--- src/rtl/fifo_burst_reader.sv ---
// fifo_burst_reader
// Pop-side controller for the single-port line FIFO feeding the convolution
// window loader. A start command pops burst_len words. The writer gets the
// FIFO port whenever it raises push_req. Popped words reach a valid/ready
// stream through a 2-entry output buffer.
//
// Ports:
//   clk, reset (async, active-low)
//   start, burst_len       burst command, sampled only in IDLE
//   push_req               writer owns the FIFO port this cycle (priority)
//   fifo_en, fifo_push_pop FIFO port controls (push_pop always 0 = pop)
//   fifo_data, fifo_empty  FIFO read data (valid in pop cycle) and empty flag
//   out_valid/out_ready/out_data  output stream, head of 2-entry buffer
//   busy                   state != IDLE
//   done                   one-cycle pulse in the DONE state
//   stall_cnt              FETCH cycles spent waiting on an empty FIFO
//
// Optional feature: define FIFO_RD_STALL_CNT_EN to build the stall counter.
// When it is undefined, stall_cnt is tied to zero.
module fifo_burst_reader #(
  parameter int DATA_WIDTH = 8,
  parameter int CNT_WIDTH  = 4
) (
  input  logic                  clk,
  input  logic                  reset,
  input  logic                  start,
  input  logic [CNT_WIDTH-1:0]  burst_len,
  input  logic                  push_req,
  output logic                  fifo_en,
  output logic                  fifo_push_pop,
  input  logic [DATA_WIDTH-1:0] fifo_data,
  input  logic                  fifo_empty,
  output logic                  out_valid,
  input  logic                  out_ready,
  output logic [DATA_WIDTH-1:0] out_data,
  output logic                  busy,
  output logic                  done,
  output logic [15:0]           stall_cnt
);

  typedef enum logic [1:0] {IDLE, FETCH, FLUSH, DONE} state_e;

  state_e                state_q, state_d;
  logic [CNT_WIDTH-1:0]  remaining_q, remaining_d;
  logic [1:0]            occ_q, occ_d;
  logic [DATA_WIDTH-1:0] buf0_q, buf0_d;  // head entry
  logic [DATA_WIDTH-1:0] buf1_q, buf1_d;
  logic                  pop;
  logic                  consume;
  logic                  start_acc;

  // out_ready reaches the pop decision only through the registered occupancy.
  always_comb begin
    pop     = (state_q == FETCH) && (remaining_q != '0) && !fifo_empty &&
              !push_req && (occ_q != 2'd2);
    consume = (occ_q != 2'd0) && out_ready;
  end

  always_comb begin
    state_d     = state_q;
    remaining_d = remaining_q;
    start_acc   = 1'b0;
    unique case (state_q)
      IDLE: begin
        if (start) begin
          start_acc   = 1'b1;
          remaining_d = burst_len;
          state_d     = (burst_len != '0) ? FETCH : DONE;
        end
      end
      FETCH: begin
        if (pop) remaining_d = remaining_q - 1'b1;
        // Leave at the same edge as the final pop.
        if (remaining_d == '0) state_d = FLUSH;
      end
      FLUSH: begin
        if (occ_q == 2'd0) state_d = DONE;
      end
      DONE:    state_d = IDLE;
      default: state_d = IDLE;
    endcase
  end

  // Shift-style buffer: the head always lives in buf0.
  // Pop and consume together only happen at occ=1, so the new word becomes the head.
  always_comb begin
    occ_d  = occ_q;
    buf0_d = buf0_q;
    buf1_d = buf1_q;
    unique case ({pop, consume})
      2'b10: begin
        if (occ_q == 2'd0) buf0_d = fifo_data;
        else               buf1_d = fifo_data;
        occ_d = occ_q + 2'd1;
      end
      2'b01: begin
        buf0_d = buf1_q;
        occ_d  = occ_q - 2'd1;
      end
      2'b11: begin
        buf0_d = fifo_data;
      end
      default: ;
    endcase
  end

  always_ff @(posedge clk or negedge reset) begin
    if (!reset) begin
      state_q     <= IDLE;
      remaining_q <= '0;
      occ_q       <= '0;
      buf0_q      <= '0;
      buf1_q      <= '0;
    end else begin
      state_q     <= state_d;
      remaining_q <= remaining_d;
      occ_q       <= occ_d;
      buf0_q      <= buf0_d;
      buf1_q      <= buf1_d;
    end
  end

`ifdef FIFO_RD_STALL_CNT_EN
  logic [15:0] stall_q, stall_d;

  always_comb begin
    stall_d = stall_q;
    if (start_acc)
      stall_d = '0;
    else if ((state_q == FETCH) && (remaining_q != '0) && fifo_empty && (stall_q != '1))
      stall_d = stall_q + 16'd1;
  end

  always_ff @(posedge clk or negedge reset) begin
    if (!reset) stall_q <= '0;
    else        stall_q <= stall_d;
  end

  assign stall_cnt = stall_q;
`else
  assign stall_cnt = '0;
`endif

  assign fifo_en       = pop;
  assign fifo_push_pop = 1'b0;
  assign out_valid     = (occ_q != 2'd0);
  assign out_data      = buf0_q;
  assign busy          = (state_q != IDLE);
  assign done          = (state_q == DONE);

endmodule

--- config.mk ---
export PLATFORM = ihp-sg13g2
export DESIGN_NAME = fifo_burst_reader
export DESIGN_NICKNAME = d
export VERILOG_FILES = /design/src/rtl/fifo_burst_reader.sv
export SDC_FILE = /design/constraint.sdc
export NUM_CORES = 1
export LEC_CHECK = 0
export BUFFER_PORTS_ARGS = -buffer_cell sg13g2_buf_2
export CORE_MARGIN = 24
export CORE_UTILIZATION = 52
export CTS_CLUSTER_DIAMETER = 80
export DETAILED_ROUTE_END_ITERATION = 6
export PLACE_DENSITY = 0.81
export SKIP_CTS_REPAIR_TIMING = 1
export SYNTH_ARGS = -nofsm -noshare
export SYNTH_HDL_FRONTEND = slang
export SYNTH_SLANG_ARGS = --single-unit
--- constraint.sdc ---
create_clock -name clk -period 1.2 [get_ports clk]
set_input_delay 0.18 -clock clk [delete_from_list [all_inputs] [get_ports clk]]
set_output_delay 0.18 -clock clk [all_outputs]
set_load 0.02 [all_outputs]
==> results.py <==
metrics = {
    "die": {
        "fp.dieArea_mm2": 0.0136,
        "tap_cells": 0,
        "core_region_area_mm2": 0.00438,
        "die_h_um": 117,
        "start_util_pct": 55.8,
        "ios": 47,
        "rows": 17,
        "fp.dieW_um": 117,
    },
    "synth": {
        "yosys_warnings": 1,
        "synth_cells": 157,
        "yosys.area.top_type": "dfrbpq_1",
        "synthFlopType": "dfrbpq_1",
        "yosys-top-cells-count": "24 x dfrbpq_1, 19 x buf_1, 18 x o21ai_1, 17 x inv_1, 15 x nor2_1",
        "synth.most_common_cell": "dfrbpq_1",
        "ys_seq_area_share_pct": 48.1,
        "netlist_area_mm2": 0.00245,
        "synth.top_cell.area_share_pct": 48.1,
        "synth_cell_types": 29,
        "synthTopCellsByArea": "dfrbpq_1 48%, o21ai_1 6.7%, mux2_1 5.9%",
        "synth.avg_cell_area_um2": 15.6,
        "ys_ff_latch": 24,
    },
    "global_route": {
        "grt_first_pass_wirelength_mm": 8.01,
        "grt_max_degree": 9,
        "grt_antenna_before_repair": 0,
        "overflow": 0,
        "grt_pass1_vias": 1267,
        "grtUsageTotal_pct": 5.27,
    },
    "power_and_ir_drop": {
        "ir_drop_uv": 10300,
        "power_density_mw_per_mm2": 1050,
        "p_leak_nw": 110,
        "total_power_mw": 2.94,
    },
    "route": {
        "firstDrtPassIters": 4,
        "vias": 1173,
        "drt_iter0_drc": 73,
        "drc": 0,
        "drt-total-wl_mm": 4.97,
        "viasPerCell": 5.89,
        "drtAntennaViolNets": 0,
        "avgRoutedWirePerCell_um": 25.0,
    },
    "cells_and_area": {
        "area_growth_syn_to_layout_pct": 14.8,
        "postLayoutCoreUtil_pct": 64.1,
        "nNetsFinal": 219,
        "num-fill-cells": 232,
        "layout-drive-gt1-share_pct": 23.1,
        "diodes": 0,
    },
    "cts": {
        "clk_latency_ns": 0.20,
        "cts_buffers": 5,
        "clock-sinks": 24,
        "clkTransAtPathRegs_ns": 0.06,
        "clk_path_buf_depth": 2,
        "cts-root-buf": "buf_2",
        "cts_htree_levels": 2,
        "cts_tree": "done",
    },
    "place": {
        "io_buffers": 29,
        "dp_hpwl_mm": 4.07,
        "gp_congestion": 0.520,
    },
    "status": {
        "status": "finished, final reports clean",
    },
    "sta": {
        "hold_viol": 0,
        "post-route-min-period_ns": 1.12,
        "worstMarginPinSlew_ns": 0.206,
        "min_period_over_period_pct": 93.3,
        "drv_fanout": 0,
        "skew_ns": 0.00457,
        "drv_slew": 0,
        "setup_viol": 0,
        "max_freq_mhz": 894,
        "slew_headroom_pct": 91.8,
    },
    "worst_setup_path": {
        "cp.arrival_ns": 1.19,
        "end_kind": "flip-flop",
        "worst_ep_required_time_ns": 1.27,
        "crit_type": "reg -> reg",
        "setup.worst_path.start_class": "flip-flop",
        "reg2regPathDepth": 7,
        "crit_path_max_fanout": 7,
        "r2r_slack_ns": 0.08,
    },
    "run": {
        "max_cap_viol_count": 0,
    },
    "min_path": {
        "min_path_type": "in -> reg",
        "min_path_cells": 3,
    },
}
where the power goes:
group          internal, mW  switching, mW
logic                 0.395          0.547
clock network        0.0832          0.151
registers              1.60          0.160
total                  2.08          0.858
layout by cell type (no fill, tap or decap), types with 3 or more instances in the layout:
| master | n |
|---|---|
| a21oi_1 | 6 |
| a221oi_1 | 9 |
| buf_1 | 11 |
| buf_2 | 35 |
| dfrbpq_1 | 21 |
| dfrbpq_2 | 3 |
| inv_1 | 17 |
| mux2_1 | 8 |
| nand2b_1 | 11 |
| nand3_1 | 3 |
| nor2_1 | 14 |
| nor3_1 | 4 |
| o21ai_1 | 18 |
| tielo | 17 |
worst max-delay path: stages (launching register included):
cell and delay (ns):
dfrbpq_2 0.21, or4_1 0.21, nand4_1 0.06, buf_4 0.12, buf_1 0.12, nand2b_1 0.09, o21ai_1 0.06, a221oi_1 0.12
area by class of cell:
cell class | count | area [um^2] | share of cell area [%]
Sequential cell | 24 | 1180 | 42.1
Multi-Input combinational cell | 93 | 987 | 35.2
Timing Repair Buffer | 42 | 367 | 13.1
Tie cell | 17 | 123 | 4.40
Inverter | 18 | 103 | 3.68
Clock buffer | 5 | 45.4 | 1.62
state kept, by name (all words and copies together) (netlist names):
name         cells
remaining_q      4
out_data         8
buf1_q           8
state_q          2
occ_q            2
worst paths after layout:
kind | from | end
max | remaining_q[2] | out_data[5]
max reg2reg | remaining_q[2] | out_data[5]
min in group asynchronous | reset | out_data[0]
min reg2reg | out_data[6] | out_data[6]
min | burst_len[3] | remaining_q[3]
max in group asynchronous | reset | remaining_q[3]
routing by layer:
layer / up-vias / GRT usage, % / routed length (um)
Metal1: 614 / - / -
Metal5: - / 0 / 0
Metal4: 0 / 0.136 / 109
Metal2: 535 / 13.1 / 2590
Metal3: 24 / 8.39 / 2270
per-stage QoR:
step	TNS, ns	worst slack [ns]	instance area, um^2	hold WS (ns)	instances
final	0	0.0810	2810	0.153	199
after global routing	-0.0109	-0.0109	2810	0.146	199
after floorplan	0	0.218	2560	0.277	173
after detailed placement	0	0.0267	2730	0.304	192
after CTS	0	0.00646	2780	0.152	197
after global placement	0	0.0959	2730	0.300	192
cell families after synthesis:
| kind of cell | synth area share [%] |
|---|---|
| AO/OA/AOI/OAI | 16.2 |
| buffers and inverters | 11.4 |
| other | 0.297 |
| flip-flops | 48.1 |
| XOR/XNOR | 0.593 |
| multiplexers | 5.93 |
| AND/OR/NAND/NOR | 17.4 |
Note: power is estimated with default switching activity, not from simulation.
